The PDK used here is ASAP7 with modified .lib files: the timing, capacitance and power values were changed, while the .lef, .gds and wire RC files are unchanged. All results below are for the modified .lib, and differ from what the original PDK gives.

[src/rtl/np2_pkg.sv]
// Shared helpers for the algorithmic memory wrappers: log2, power-of-two test,
// and the geometry legality check applied at elaboration.
package np2_pkg;

  function automatic int clog2(input int v);
    int r;
    r = 0;
    while ((64'd1 << r) < 64'(v)) r++;
    return r;
  endfunction

  function automatic bit is_pow2(input int v);
    return (v > 0) && ((v & (v - 1)) == 0);
  endfunction

  // Geometry must tile exactly and every width must match the counts it carries.
  function automatic bit np2_params_ok(input int numaddr, input int bitaddr,
                                       input int numvbnk, input int bitvbnk,
                                       input int numvrow, input int bitvrow);
    return (numvbnk >= 1) && (numvrow >= 1) &&
           (numvbnk * numvrow == numaddr) &&
           (bitaddr >= clog2(numaddr)) &&
           (bitvbnk == clog2(numvbnk)) &&
           (bitvrow == clog2(numvrow));
  endfunction

endpackage

[src/rtl/np2_divmod.sv]
// Combinational quotient/remainder by a constant divisor; power-of-two
// divisors reduce to shifting and masking.
module np2_divmod
  import np2_pkg::*;
#(
  parameter int W   = 4,
  parameter int DIV = 3,
  parameter int QW  = 2,
  parameter int RW  = 2
) (
  input  logic [W-1:0]  i_num,
  output logic [QW-1:0] o_quo,
  output logic [RW-1:0] o_rem
);

  localparam int LOG = clog2(DIV);

  logic [W-1:0] w_quo_full;
  logic [W-1:0] w_rem_full;

  generate
    if (is_pow2(DIV)) begin : g_pow2
      localparam logic [W-1:0] MASK = W'((64'd1 << LOG) - 64'd1);
      assign w_quo_full = i_num >> LOG;
      assign w_rem_full = i_num & MASK;
    end else begin : g_const
      localparam logic [W-1:0] DIV_W = W'(DIV);
      assign w_quo_full = i_num / DIV_W;
      assign w_rem_full = i_num % DIV_W;
    end
  endgenerate

  assign o_quo = w_quo_full[QW-1:0];
  assign o_rem = w_rem_full[RW-1:0];

endmodule

[src/rtl/np2_addr_split.sv]
// Registered virtual-address splitter: bank = vaddr mod NUMVBNK,
// row = vaddr div NUMVBNK, with out-of-range detection and one cycle of latency.
module np2_addr_split
  import np2_pkg::*;
#(
  parameter int NUMADDR = 16,
  parameter int BITADDR = 4,
  parameter int NUMVBNK = 4,
  parameter int BITVBNK = 2,
  parameter int NUMVROW = 4,
  parameter int BITVROW = 2
) (
  input  logic                                   clk,
  input  logic                                   rst,
  input  logic                                   vld,
  input  logic [BITADDR-1:0]                     vaddr,
  output logic                                   vld_out,
  output logic [((BITVBNK > 0) ? BITVBNK : 1)-1:0] vbadr,
  output logic [((BITVROW > 0) ? BITVROW : 1)-1:0] vradr,
  output logic                                   addr_err
);

  localparam int VBW = (BITVBNK > 0) ? BITVBNK : 1;
  localparam int VRW = (BITVROW > 0) ? BITVROW : 1;
  localparam logic [BITADDR:0] NUMADDR_EXT = (BITADDR + 1)'(NUMADDR);

  generate
    if (!np2_params_ok(NUMADDR, BITADDR, NUMVBNK, BITVBNK, NUMVROW, BITVROW)) begin : g_bad_params
      $fatal(1, "np2_addr_split: illegal geometry NUMADDR=%0d NUMVBNK=%0d NUMVROW=%0d",
             NUMADDR, NUMVBNK, NUMVROW);
    end
  endgenerate

  logic [VRW-1:0] w_quo;
  logic [VBW-1:0] w_rem;
  logic [VRW-1:0] w_row;
  logic           w_oob;

  np2_divmod #(
    .W  (BITADDR),
    .DIV(NUMVBNK),
    .QW (VRW),
    .RW (VBW)
  ) u_divmod (
    .i_num(vaddr),
    .o_quo(w_quo),
    .o_rem(w_rem)
  );

  // One extra bit so NUMADDR == 2**BITADDR compares correctly.
  assign w_oob = ({1'b0, vaddr} >= NUMADDR_EXT);
  assign w_row = (NUMVROW == 1) ? {VRW{1'b0}} : w_quo;

  logic           r_vld_out;
  logic           r_addr_err;
  logic [VBW-1:0] r_vbadr;
  logic [VRW-1:0] r_vradr;

  always_ff @(posedge clk) begin
    if (rst) begin
      r_vld_out  <= 1'b0;
      r_addr_err <= 1'b0;
      r_vbadr    <= {VBW{1'b0}};
      r_vradr    <= {VRW{1'b0}};
    end else begin
      r_vld_out  <= vld;
      r_addr_err <= vld & w_oob;
      if (vld && w_oob) begin
        r_vbadr <= {VBW{1'b0}};
        r_vradr <= {VRW{1'b0}};
      end else begin
        r_vbadr <= w_rem;
        r_vradr <= w_row;
      end
    end
  end

  assign vld_out  = r_vld_out;
  assign addr_err = r_addr_err;
  assign vbadr    = r_vbadr;
  assign vradr    = r_vradr;

endmodule

[config.mk]
export PLATFORM = asap7
export DESIGN_NAME = np2_addr_split
export DESIGN_NICKNAME = d
export VERILOG_FILES = /design/src/rtl/np2_pkg.sv /design/src/rtl/np2_divmod.sv /design/src/rtl/np2_addr_split.sv
export SDC_FILE = /design/constraint.sdc
export NUM_CORES = 1
export LEC_CHECK = 0
export BC_NLDM_LIB_FILES = /design/modified/asap7sc7p5t_AO_RVT_FF_nldm_211120.lib /design/modified/asap7sc7p5t_INVBUF_RVT_FF_nldm_220122.lib /design/modified/asap7sc7p5t_OA_RVT_FF_nldm_211120.lib /design/modified/asap7sc7p5t_SIMPLE_RVT_FF_nldm_211120.lib /design/modified/asap7sc7p5t_SEQ_RVT_FF_nldm_220123.lib
export BUFFER_PORTS_ARGS = -buffer_cell BUFx2_ASAP7_75t_R
export CAP_MARGIN = 20
export CORE_AREA = 1 1 5.1 5.3
export CORNER = BC
export CTS_BUF_LIST = BUFx16f_ASAP7_75t_R
export DETAILED_ROUTE_END_ITERATION = 7
export DIE_AREA = 0 0 6.1 6.3
export PLACE_DENSITY = 0.44
export SYNTH_ARGS = -nofsm -noshare
export SYNTH_HDL_FRONTEND = slang
export SYNTH_SLANG_ARGS = --single-unit
[constraint.sdc]
# times in ps, capacitances in fF
create_clock -name clk -period 80 [get_ports clk]
set_input_delay 12 -clock clk [delete_from_list [all_inputs] [get_ports clk]]
set_output_delay 12 -clock clk [all_outputs]
set_load 1 [all_outputs]
[asap7_excerpts/config.mk]
# Excerpt of asap7/config.mk
# The design's config.mk overrides what is set with ?=.
export DONT_USE_CELLS          = *x1p*_ASAP7* *xp*_ASAP7*
export DONT_USE_CELLS          += SDF* ICG*
export IO_PLACER_H             ?= M4
export IO_PLACER_V             ?= M5
export MIN_ROUTING_LAYER       ?= M2
export MIN_CLK_ROUTING_LAYER   ?= M4
export MAX_ROUTING_LAYER       ?= M7
[asap7_excerpts/tech.lef]
# Excerpt of asap7/lef/asap7_tech_1x_201209.lef
LAYER M2
  TYPE ROUTING ;
  DIRECTION HORIZONTAL ;
  WIDTH 0.018 ;
  PITCH 0.045 0.036 ;
END M2
LAYER M3
  TYPE ROUTING ;
  DIRECTION VERTICAL ;
  PITCH 0.036 ;
  WIDTH 0.018 ;
END M3
LAYER M4
  TYPE ROUTING ;
  DIRECTION HORIZONTAL ;
  PITCH 0.048 ;
  WIDTH 0.024 ;
END M4
LAYER M5
  TYPE ROUTING ;
  DIRECTION VERTICAL ;
  PITCH 0.048 ;
  WIDTH 0.024 ;
END M5
LAYER M6
  TYPE ROUTING ;
  DIRECTION HORIZONTAL ;
  PITCH 0.064 ;
  WIDTH 0.032 ;
END M6
LAYER M7
  TYPE ROUTING ;
  DIRECTION VERTICAL ;
  PITCH 0.064 ;
  WIDTH 0.032 ;
  TYPE ROUTING ;
  DIRECTION VERTICAL ;
END M7
# Excerpt of asap7/lef/asap7sc7p5t_28_R_1x_220121a.lef
SITE asap7sc7p5t
  CLASS CORE ;
  SIZE 0.054 BY 0.270 ;
END asap7sc7p5t
[asap7_excerpts/setRC.tcl]
# Excerpt of asap7/setRC.tcl
# kohm/um and fF/um, for estimates until the routed wires are extracted.
set_layer_rc -layer M2 -resistance 4.62311E-02 -capacitance 1.84542E-01
set_layer_rc -layer M3 -resistance 3.63251E-02 -capacitance 1.53955E-01
set_layer_rc -layer M4 -resistance 2.03083E-02 -capacitance 1.89434E-01
set_layer_rc -layer M5 -resistance 1.93005E-02 -capacitance 1.71593E-01
set_layer_rc -layer M6 -resistance 1.18619E-02 -capacitance 1.76146E-01
set_layer_rc -layer M7 -resistance 1.25311E-02 -capacitance 1.47030E-01
set_wire_rc -signal -resistance 3.23151E-02 -capacitance 1.73323E-01
set_wire_rc -clock -resistance 5.13971E-02 -capacitance 1.44549E-01
[asap7_excerpts/modified/cells.lib]
/* modified .lib: these are not the original PDK's values */
/* An excerpt, not the whole library; the values are the modified ones that the flow read. Cells:
   for some kinds of gate, the type with the most total area after synthesis of the first run. It
   also covers part of the worst setup path after synthesis of the first run. Delay tables are given
   for some arcs of that path, cut to the rows and columns near its slews and loads. The other
   tables are samples, cut to their first index points. All files have the units and conditions of
   the first. Everything else is left out. */
/* /design/modified/asap7sc7p5t_INVBUF_RVT_FF_nldm_220122.lib (modified) */
library (asap7sc7p5t_INVBUF_RVT_FF_nldm_211120) {
  delay_model : table_lookup;
  capacitive_load_unit (1,ff);
  leakage_power_unit : "1pW";
  time_unit : "1ps";
  voltage_unit : "1V";
  nom_voltage : 0.77;
  lu_table_template (delay_template_7x7_x1) {
    variable_1 : input_net_transition;
    variable_2 : total_output_net_capacitance;
  }
  power_lut_template (power_template_7x7_x1) {
    variable_1 : input_transition_time;
    variable_2 : total_output_net_capacitance;
  }
  cell (BUFx2_ASAP7_75t_R) {
    area : 0.0729;
    leakage_power () {
      value : 201.79;
    }
    pin (Y) {
      direction : output;
      function : "A";
      timing () {
        related_pin : "A";
        timing_sense : positive_unate;
        timing_type : combinational;
        cell_rise (delay_template_7x7_x1) {
          index_1 ("5, 10, 20");
          index_2 ("1.44, 2.88");
          values ( \
            "6.67316, 7.87582", \
            "7.475, 8.67459", \
            "8.896, 10.0881" \
          );
        }
      }
    }
    pin (A) {
      direction : input;
      capacitance : 0.738614;
    }
  }
  cell (INVx1_ASAP7_75t_R) {
    area : 0.04374;
    leakage_power () {
      value : 46.9673;
    }
    pin (Y) {
      direction : output;
      function : "!A";
      timing () {
        related_pin : "A";
        timing_sense : negative_unate;
        timing_type : combinational;
        cell_fall (delay_template_7x7_x1) {
          index_1 ("10, 20, 40");
          index_2 ("0.72, 1.44, 2.88");
          values ( \
            "3.90088, 5.23823, 7.504", \
            "4.91132, 6.70573, 9.47687", \
            "6.17167, 8.59102, 12.3382" \
          );
        }
      }
      internal_power () {
        related_pin : "A";
        rise_power (power_template_7x7_x1) {
          index_1 ("5, 10, 20");
          index_2 ("0.72, 1.44, 2.88");
          values ( \
            "0.193581, 0.199371, 0.204121", \
            "0.186386, 0.18987, 0.193397", \
            "0.188899, 0.190261, 0.191396" \
          );
        }
      }
    }
    pin (A) {
      direction : input;
      capacitance : 0.772599;
    }
  }
}
/* /design/modified/asap7sc7p5t_SIMPLE_RVT_FF_nldm_211120.lib (modified) */
library (asap7sc7p5t_SIMPLE_RVT_FF_nldm_250407) {
  lu_table_template (delay_template_7x7) {
    variable_1 : input_net_transition;
    variable_2 : total_output_net_capacitance;
  }
  power_lut_template (power_template_7x7) {
    variable_1 : input_transition_time;
    variable_2 : total_output_net_capacitance;
  }
  cell (AND2x4_ASAP7_75t_R) {
    area : 0.1458;
    cell_leakage_power : 354.599;
    leakage_power () {
      value : 354.599;
    }
    pin (Y) {
      direction : output;
      function : "(A * B)";
      timing () {
        related_pin : "A";
        timing_sense : positive_unate;
        timing_type : combinational;
        cell_rise (delay_template_7x7) {
          index_1 ("5, 10, 20");
          index_2 ("2.88, 5.76, 11.52");
          values ( \
            "8.35387, 9.82798, 12.3724", \
            "8.92894, 10.4034, 12.949", \
            "9.93289, 11.416, 13.9799" \
          );
        }
      }
      internal_power () {
        related_pin : "B";
        rise_power (power_template_7x7) {
          index_1 ("5, 10");
          index_2 ("2.88, 5.76");
          values ( \
            "1.13145, 1.16962", \
            "1.11474, 1.15126" \
          );
        }
      }
    }
    pin (A) {
      direction : input;
      capacitance : 1.16214;
    }
    pin (B) {
      direction : input;
      capacitance : 1.11992;
    }
  }
  cell (TIELOx1_ASAP7_75t_R) {
    area : 0.04374;
    cell_leakage_power : 3.32831;
    leakage_power () {
      value : 3.32831;
    }
    pin (L) {
      direction : output;
      function : "0";
    }
  }
}
/* /design/modified/asap7sc7p5t_SEQ_RVT_FF_nldm_220123.lib (modified) */
library (asap7sc7p5t_SEQ_RVT_FF_nldm_220123) {
  lu_table_template (delay_template_7x7) {
    variable_1 : input_net_transition;
    variable_2 : total_output_net_capacitance;
  }
  power_lut_template (passive_power_template_7x1) {
    variable_1 : input_transition_time;
  }
  cell (DFFHQNx1_ASAP7_75t_R) {
    area : 0.2916;
    leakage_power () {
      value : 188.373;
    }
    pin (QN) {
      direction : output;
      function : "IQN";
      timing () {
        related_pin : "CLK";
        timing_sense : non_unate;
        timing_type : rising_edge;
        cell_rise (delay_template_7x7) {
          index_1 ("5, 10");
          index_2 ("0.72, 1.44");
          values ( \
            "29.3668, 32.265", \
            "30.7352, 33.5988" \
          );
        }
      }
    }
    pin (CLK) {
      direction : input;
      capacitance : 0.51679;
      internal_power () {
        when : "(!D * !QN)";
        fall_power (passive_power_template_7x1) {
          index_1 ("5, 10");
          values ( \
            "0.59125, 0.586477" \
          );
        }
      }
    }
    pin (D) {
      direction : input;
      capacitance : 0.615136;
    }
    ff (IQN,IQNN) {
      clocked_on : "CLK";
      next_state : "!D";
    }
  }
}
# results with the modified .lib
Word level (Yosys, flattened, before mapping)
Index checks and enable logic that the tools add are counted.
{"block": "word_totals", "word_cells": 3, "in_bits": 7, "ff_bits": 5, "out_inout_bits": 6}

Logic depth before layout (Yosys ltp)
Gate-level depths: netlist of the first run.
{"block": "depth", "depth_word": 0, "ltp_mapped": 2, "ltp_nobuf": 2}

Modules after synthesis
Synthesis of the first run repeated with hierarchy kept, for this count alone.
{"block": "hier_totals", "hier_cells": 22, "hier_area_um2": 2.901}
{"mod": "np2_addr_split", "instances": 1, "seq_area_each_um2": 1.458, "cells_per_inst": 18, "area_per_inst_um2": 2.610}
{"mod": "np2_divmod", "instances": 1, "seq_area_each_um2": 0.000, "cells_per_inst": 4, "area_per_inst_um2": 0.292}

Worst setup path after synthesis of the first run
Ideal clock, no wire load.
{"block": "synth_timing", "kind": "register to output", "from": "register r_vbadr[0] (netlist: vbadr[0])", "to": "output port vbadr[0] in the netlist's numbering", "required_time_ps": 68.0, "n_path_buf": 0, "stages_incl_launch_ff": 2, "arrival_time_ps": 32.8, "path_slack_ps": 35.2, "path_cell_list": "DFFHQNx1 -> INVx1"}
{"element": "from (decl)", "line": "np2_addr_split.sv:56", "rtl": "logic [VBW-1:0] r_vbadr;"}
{"element": "from (signal assigned)", "line": "np2_addr_split.sv:63", "rtl": "r_vbadr <= {VBW{1'b0}};"}
{"element": "from (signal assigned)", "line": "np2_addr_split.sv:69", "rtl": "r_vbadr <= {VBW{1'b0}};"}
{"element": "from (signal assigned)", "line": "np2_addr_split.sv:72", "rtl": "r_vbadr <= w_rem;"}
{"element": "to (decl)", "line": "np2_addr_split.sv:18", "rtl": "output logic [((BITVBNK > 0) ? BITVBNK : 1)-1:0] vbadr,"}
No word-level cell between the ends.

Worst setup path after layout of the first run
{"block": "layout_timing", "from": "register r_vld_out (netlist: vld_out)", "to": "output port vld_out"}
{"element": "from (decl)", "line": "np2_addr_split.sv:54", "rtl": "logic r_vld_out;"}
{"element": "from (signal assigned)", "line": "np2_addr_split.sv:66", "rtl": "r_vld_out <= vld;"}
{"element": "to (decl)", "line": "np2_addr_split.sv:17", "rtl": "output logic vld_out,"}
No word-level cell between the ends.

The excerpt's cells in the synthesized netlist of the first run
{"cell_type": "DFFHQNx1", "n": 5, "area_um2": 1.458}
{"cell_type": "AND2x4", "n": 5, "area_um2": 0.729}
{"cell_type": "INVx1", "n": 5, "area_um2": 0.219}
{"cell_type": "BUFx2", "n": 1, "area_um2": 0.073}
{"cell_type": "TIELOx1", "n": 1, "area_um2": 0.044}
{"cell_type": "other types (1)", "n": 1, "area_um2": 0.087}
{"cell_type": "all cells", "n": 18, "area_um2": 2.610}

Cell delays on the worst setup path before layout of the first run
Ideal clock, no wire load.
{"block": "synth_launch", "kind": "register to output", "launch_clock_arrival_ps": 0.0}
{"cell_type": "DFFHQNx1", "pins": "CLK->QN", "edges": "rise->rise", "input_slew_ps": 0.0, "fanout": 1, "output_load_fF": 0.77, "cell_delay_ps": 28.2, "out_arrival_ps": 28.2}
{"cell_type": "INVx1", "pins": "A->Y", "edges": "rise->fall", "input_slew_ps": 11.3, "fanout": 1, "output_load_fF": 1.00, "cell_delay_ps": 4.6, "out_arrival_ps": 32.8}
{"block": "synth_capture", "arrival_time_ps": 32.8, "required_time_ps": 68.0, "path_slack_ps": 35.2}

# results with the modified .lib
==> results.py, run 1 <==
metrics = {
    "detailed_routing": {
        "via_count": 159,
        "firstDrtPassIters": 1,
        "wl_um": 42,
        "post_drt_wl_per_cell_um": 0.677,
        "drt_iter0_markers": 0,
        "drc": 0,
        "antenna_left": 0,
        "via_per_inst": 2.56,
    },
    "logic_synthesis": {
        "synth_top_area_cell": "DFFHQNx1",
        "synth_area_leaders": "DFFHQNx1, AND2x4, INVx1",
        "ys_seq_elements": 5,
        "synth_common_cells": "AND2x4, DFFHQNx1, INVx1",
        "async_flop_share_pct": 0,
        "yosys_warnings": 1,
        "synthCells": 18,
        "synth_ff_type": "DFFHQNx1",
        "synth_area_um2": 2.61,
        "syn_nets": 25,
        "seq_area_frac_synth_pct": 55.9,
        "synth.avg_cell_area_um2": 0.145,
        "synth.distinct_cells": 6,
        "yosysTopAreaCellShare_pct": 55.9,
    },
    "timing": {
        "hold_slack_ps": 1.62,
        "drv_slew": 0,
        "post-route-min-period_ps": 66.4,
        "relSlewSlack_pct": 96.3,
        "hold_viol": 0,
        "fin_tns_setup_ps": 0,
        "fin_crit_sh_pct": 83.0,
        "worst_pin_slew_ps": 11.9,
        "fin_ws_ps": 13.6,
        "setup_violations": 0,
        "fmax_mhz": 15100,
        "rsz0062_at_grt": "no",
    },
    "die": {
        "num_rows": 15,
        "initial_core_util_pct": 15.9,
        "core_area_um2": 16.4,
        "die_w_um": 6.10,
        "dieHeight_um": 6.30,
        "dieArea_um2": 38.4,
        "pin_count": 13,
    },
    "critical_path": {
        "crit_type": "reg2out",
        "critPathRequiredTime_ps": 68,
        "startpoint_type": "flop",
        "startpoint": "vld_out",
        "cp_num_buf_inv": 2,
        "slowest_stage": "DFFHQNx1",
        "end_kind": "primary output",
        "slowest_delay_ps": 29,
        "cpLargestDelayFamily": "flip-flops",
        "cp.arrival_ps": 54,
        "crit_path_cell_trace": "INVx1 -> BUFx2",
        "critPathMaxFanout": 1,
    },
    "clock_tree": {
        "post_cts_resized": 0,
        "cts.htree.levels": 1,
        "clock-sinks": 5,
        "clockRootBuffer": "BUFx16f",
        "cts_buffers": 3,
        "cts_setup_buffers": 0,
        "cts_tree": "built",
        "clkTransAtPathRegs_ps": 3,
        "postCtsHoldBufs": 0,
        "clock_path_buffers": 2,
    },
    "layout": {
        "fill_cells": 81,
        "fin_nets": 40,
        "drive_gt1_share_pct": 62.5,
        "area_growth_syn_to_layout_pct": 100,
        "final_core_util_pct": 31.8,
        "antenna_cells": 0,
    },
    "pwr": {
        "p_int_mw": 0.399,
        "p_seq_share_pct": 16.6,
        "leakagePower_nw": 6.39,
        "p_sw_mw": 0.0943,
        "clockPowerShare_pct": 77.6,
        "swShare_pct": 19.1,
        "ir_drop_uv": 17800,
        "power_density_nw_per_um2": 94500,
        "combPwrFrac_pct": 5.8,
    },
    "placed_design": {
        "dpl_worst_slack_ps": 28.1,
        "io_buffers": 11,
        "gp_congestion": 0.459,
    },
    "global_route": {
        "grt_pass1_wl_um": 63,
        "grt.overflow.total": 0,
        "grt_usage_pct": 1.58,
        "grt_max_degree": 6,
        "grt_pass1_vias": 174,
    },
    "worst_hold_path": {
        "min_from": "vld",
        "holdCritPathClass": "in2reg",
    },
    "job": {
        "maxCapViolCount": 0,
    },
    "outcome": {
        "status": "complete, no violations",
    },
}
==> cell families after synthesis <==
kind of cell	Yosys count	synth area share, %
buffers and inverters	7	14.5
DFF	5	55.9
other	1	1.68
and+or+nand+nor	5	27.9
==> layout by cell type (no fill, tap or decap) <==
| cell type | count |
|---|---|
| BUFx2 | 11 |
| INVx1 | 6 |
| AND2x4 | 5 |
| DFFHQNx1 | 5 |
| BUFx16f | 3 |
| INVx4 | 1 |
| TIELOx1 | 1 |
==> cell type report <==
class / count / area [um2] / share of cell area [%]
tie: 1 / 0.0437 / 0.838
clock buffer: 3 / 0.962 / 18.4
clock inverter: 1 / 0.0437 / 0.838
timing repair buffer: 11 / 0.802 / 15.4
tap: 30 / 0.875 / 16.8
sequential: 5 / 1.46 / 27.9
multi-input combinational: 5 / 0.729 / 14.0
inverter: 6 / 0.306 / 5.87
==> per-stage QoR <==
step | std cells | power [mW] | area [um2]
detailed placement | 58 | 0.112 | 4.21
global placement | 58 | 0.111 | 4.21
floorplan | 18 | 0.0988 | 2.61
CTS | 62 | 0.496 | 5.22
global route | 62 | 0.502 | 5.22
finish | 62 | 0.493 | 5.22
==> layer usage <==
metal | global-route usage [%] | vias up | wire length, um
M5 | 3.37 | 0 | 7
M2 | 2.15 | 64 | 15
M3 | 1.71 | 17 | 11
M4 | 1.03 | 6 | 8
M1 | - | 72 | -
M7 | 0 | - | 0
M6 | 0 | 0 | 0
==> power groups by stage <==
stage | logic, mW | registers [mW] | clock network (mW)
6_report | 0.0286 | 0.0820 | 0.383
5_1_grt | 0.0300 | 0.0822 | 0.389
4_1_cts | 0.0291 | 0.0820 | 0.385
3_5_place_dp | 0.0291 | 0.0826 | 0
3_3_place_gp | 0.0289 | 0.0826 | 0
2_1_floorplan | 0.0163 | 0.0825 | 0
==> state kept, by name (all words and copies together), names as in the netlist <==
name     cells
vbadr        2
vradr        2
vld_out      1
==> path summary, 6_finish.rpt <==
path | endpoint | depth (start not counted) | slack, ps
max | vld_out | 2 | 14
min | vld_out | 2 | 2
(Power assumes the default switching activity.)
==> inputs of run 2 (changes only) <==
--- a/config.mk
+++ b/config.mk
@@ -5,6 +5,7 @@
 export SDC_FILE = /design/constraint.sdc
 export NUM_CORES = 1
 export LEC_CHECK = 0
+export ABC_AREA = 1
 export BC_NLDM_LIB_FILES = /design/modified/asap7sc7p5t_AO_RVT_FF_nldm_211120.lib /design/modified/asap7sc7p5t_INVBUF_RVT_FF_nldm_220122.lib /design/modified/asap7sc7p5t_OA_RVT_FF_nldm_211120.lib /design/modified/asap7sc7p5t_SIMPLE_RVT_FF_nldm_211120.lib /design/modified/asap7sc7p5t_SEQ_RVT_FF_nldm_220123.lib
 export BUFFER_PORTS_ARGS = -buffer_cell BUFx2_ASAP7_75t_R
 export CAP_MARGIN = 20
# results with the modified .lib
==> run 2 against run 1 <==
Sequential power hardly changed. Clock-buffer cell count stayed put. Design area stayed put. Final cell count stayed put. Routed wire length is 9.5% lower. Worst hold slack better by 0.12 ps. Total power is 0.64% lower. Area after synthesis stayed put. First-iteration DRC count is 2 higher. Critical endpoint is now vbadr[1].
==> results.py, run 2 <==
metrics = {
    "clock_tree": {
        "clockRootBuffer": "BUFx16f",
        "cts_tree": "built",
        "cts_setup_buffers": 0,
        "cts.htree.levels": 1,
        "clkTransAtPathRegs_ps": 3,
        "clock-sinks": 5,
        "post_cts_resized": 0,
        "postCtsHoldBufs": 0,
        "cts_buffers": 3,
        "clock_path_buffers": 2,
    },
    "critical_path": {
        "critPathRequiredTime_ps": 68,
        "crit_path_cell_trace": "INVx1 -> BUFx2",
        "startpoint_type": "flop",
        "crit_type": "reg2out",
        "critPathMaxFanout": 1,
        "end_kind": "primary output",
        "slowest_stage": "DFFHQNx1",
        "cp.arrival_ps": 54,
        "slowest_delay_ps": 29,
    },
    "logic_synthesis": {
        "synth_ff_type": "DFFHQNx1",
        "syn_nets": 25,
        "synth.avg_cell_area_um2": 0.145,
        "synthCells": 18,
        "yosys_warnings": 1,
        "ys_seq_elements": 5,
        "synth_area_leaders": "DFFHQNx1, AND2x4, INVx1",
        "yosysTopAreaCellShare_pct": 55.9,
        "seq_area_frac_synth_pct": 55.9,
        "async_flop_share_pct": 0,
        "synth_common_cells": "AND2x4, DFFHQNx1, INVx1",
        "synth.distinct_cells": 6,
        "synth_area_um2": 2.61,
        "synth_top_area_cell": "DFFHQNx1",
    },
    "layout": {
        "final_cell_mix": "BUFx2, INVx1, AND2x4, DFFHQNx1, BUFx16f",
        "postLayoutCellArea_um2": 5.22,
        "fin_nets": 40,
        "fill_cells": 87,
        "area_growth_syn_to_layout_pct": 100,
        "final_common_cell": "BUFx2",
        "antenna_cells": 0,
        "register_area_um2": 1.46,
        "drive_gt1_share_pct": 62.5,
        "multi_input_area_um2": 0.729,
        "final_core_util_pct": 31.8,
    },
    "pwr": {
        "leakagePower_nw": 6.39,
        "p_int_mw": 0.399,
        "p_seq_share_pct": 16.7,
        "power_density_nw_per_um2": 93900,
        "swShare_pct": 18.6,
        "clockPowerShare_pct": 77.4,
        "ir_drop_uv": 20900,
        "p_sw_mw": 0.0912,
        "combPwrFrac_pct": 5.8,
    },
    "detailed_routing": {
        "drt_iter0_markers": 2,
        "antenna_left": 0,
        "via_count": 143,
        "via_per_inst": 2.31,
        "wl_um": 38,
        "post_drt_wl_per_cell_um": 0.613,
        "firstDrtPassIters": 2,
        "drc": 0,
    },
    "timing": {
        "worst_pin_slew_ps": 11.6,
        "post-route-min-period_ps": 65.9,
        "setup_violations": 0,
        "fin_crit_sh_pct": 82.4,
        "relSlewSlack_pct": 96.4,
        "fmax_mhz": 15200,
        "fin_tns_setup_ps": 0,
        "rsz0062_at_grt": "no",
        "hold_viol": 0,
        "drv_slew": 0,
        "hold_slack_ps": 1.75,
    },
    "global_route": {
        "grt_pass1_wl_um": 63,
        "grt_usage_pct": 1.65,
        "grt_max_degree": 6,
        "grt.overflow.total": 0,
        "grt_pass1_vias": 170,
    },
    "die": {
        "core_area_um2": 16.4,
        "dieArea_um2": 38.4,
        "pin_count": 13,
        "num_rows": 15,
        "dieHeight_um": 6.30,
        "initial_core_util_pct": 15.9,
        "die_w_um": 6.10,
    },
    "placed_design": {
        "dpl_cell_area_um2": 4.21,
        "io_buffers": 11,
        "gp_congestion": 0.480,
    },
    "worst_hold_path": {
        "holdCritPathClass": "in2reg",
    },
    "outcome": {
        "status": "complete, no violations",
    },
    "job": {
        "maxCapViolCount": 0,
    },
}
[run 2: cell counts after synthesis]
Identical to the previous run, type by type.
[run 2: layer usage]
layer / up-vias / global-route usage (%) / part of all wire (%) / wire length, um
M1: 72 / - / - / -
M2: 51 / 2.56 / 39 / 15
M3: 16 / 1.38 / 21 / 8
M4: 4 / 2.41 / 26 / 10
M5: 0 / 2.50 / 11 / 4
M6: 0 / 0 / 0 / 0
M7: - / 0 / 0 / 0
[run 2: power groups by stage]
stage               sequential (mW)  combinational [mW]  clock, mW
finish                       0.0820              0.0285      0.379
global route                 0.0821              0.0300      0.392
CTS                          0.0820              0.0289      0.383
detailed placement           0.0825              0.0289          0
global placement             0.0826              0.0287          0
floorplan                    0.0825              0.0163          0
[run 2: through the flow]
| stage | instances | power, mW | setup WS [ps] |
|---|---|---|---|
| detailed placement | 58 | 0.111 | 28.2 |
| finish | 62 | 0.490 | 14.1 |
| CTS | 62 | 0.494 | 13.7 |
| global placement | 58 | 0.111 | 28.3 |
| global route | 62 | 0.504 | 12.0 |
| floorplan | 18 | 0.0988 | 35.2 |
[run 2: final timing paths]
| kind | start | to | slack [ps] | depth (start not counted) |
|---|---|---|---|---|
| setup / recovery | vbadr[1] | vbadr[1] | 14 | 2 |
| hold / removal | vaddr[1] | vbadr[1] | 2 | 2 |
[run 2: critical path: cells and delay by family (launching register included)]
kind | cells | cell delay (ps)
DFF | 1 | 29
buffers and inverters | 2 | 11
[run 2: kinds of logic after synthesis]
| group | Yosys count | synth area share (%) |
|---|---|---|
| AND/OR/NAND/NOR | 5 | 27.9 |
| other | 1 | 1.68 |
| flip-flops | 5 | 55.9 |
| buffers and inverters | 7 | 14.5 |
[run 2: final cells by class]
class | instances | area share, %
multi-input combinational | 5 | 14.0
clock inverter | 1 | 0.838
tap | 30 | 16.8
timing repair buffer | 11 | 15.4
clock buffer | 3 | 18.4
tie | 1 | 0.838
inverter | 6 | 5.87
sequential | 5 | 27.9
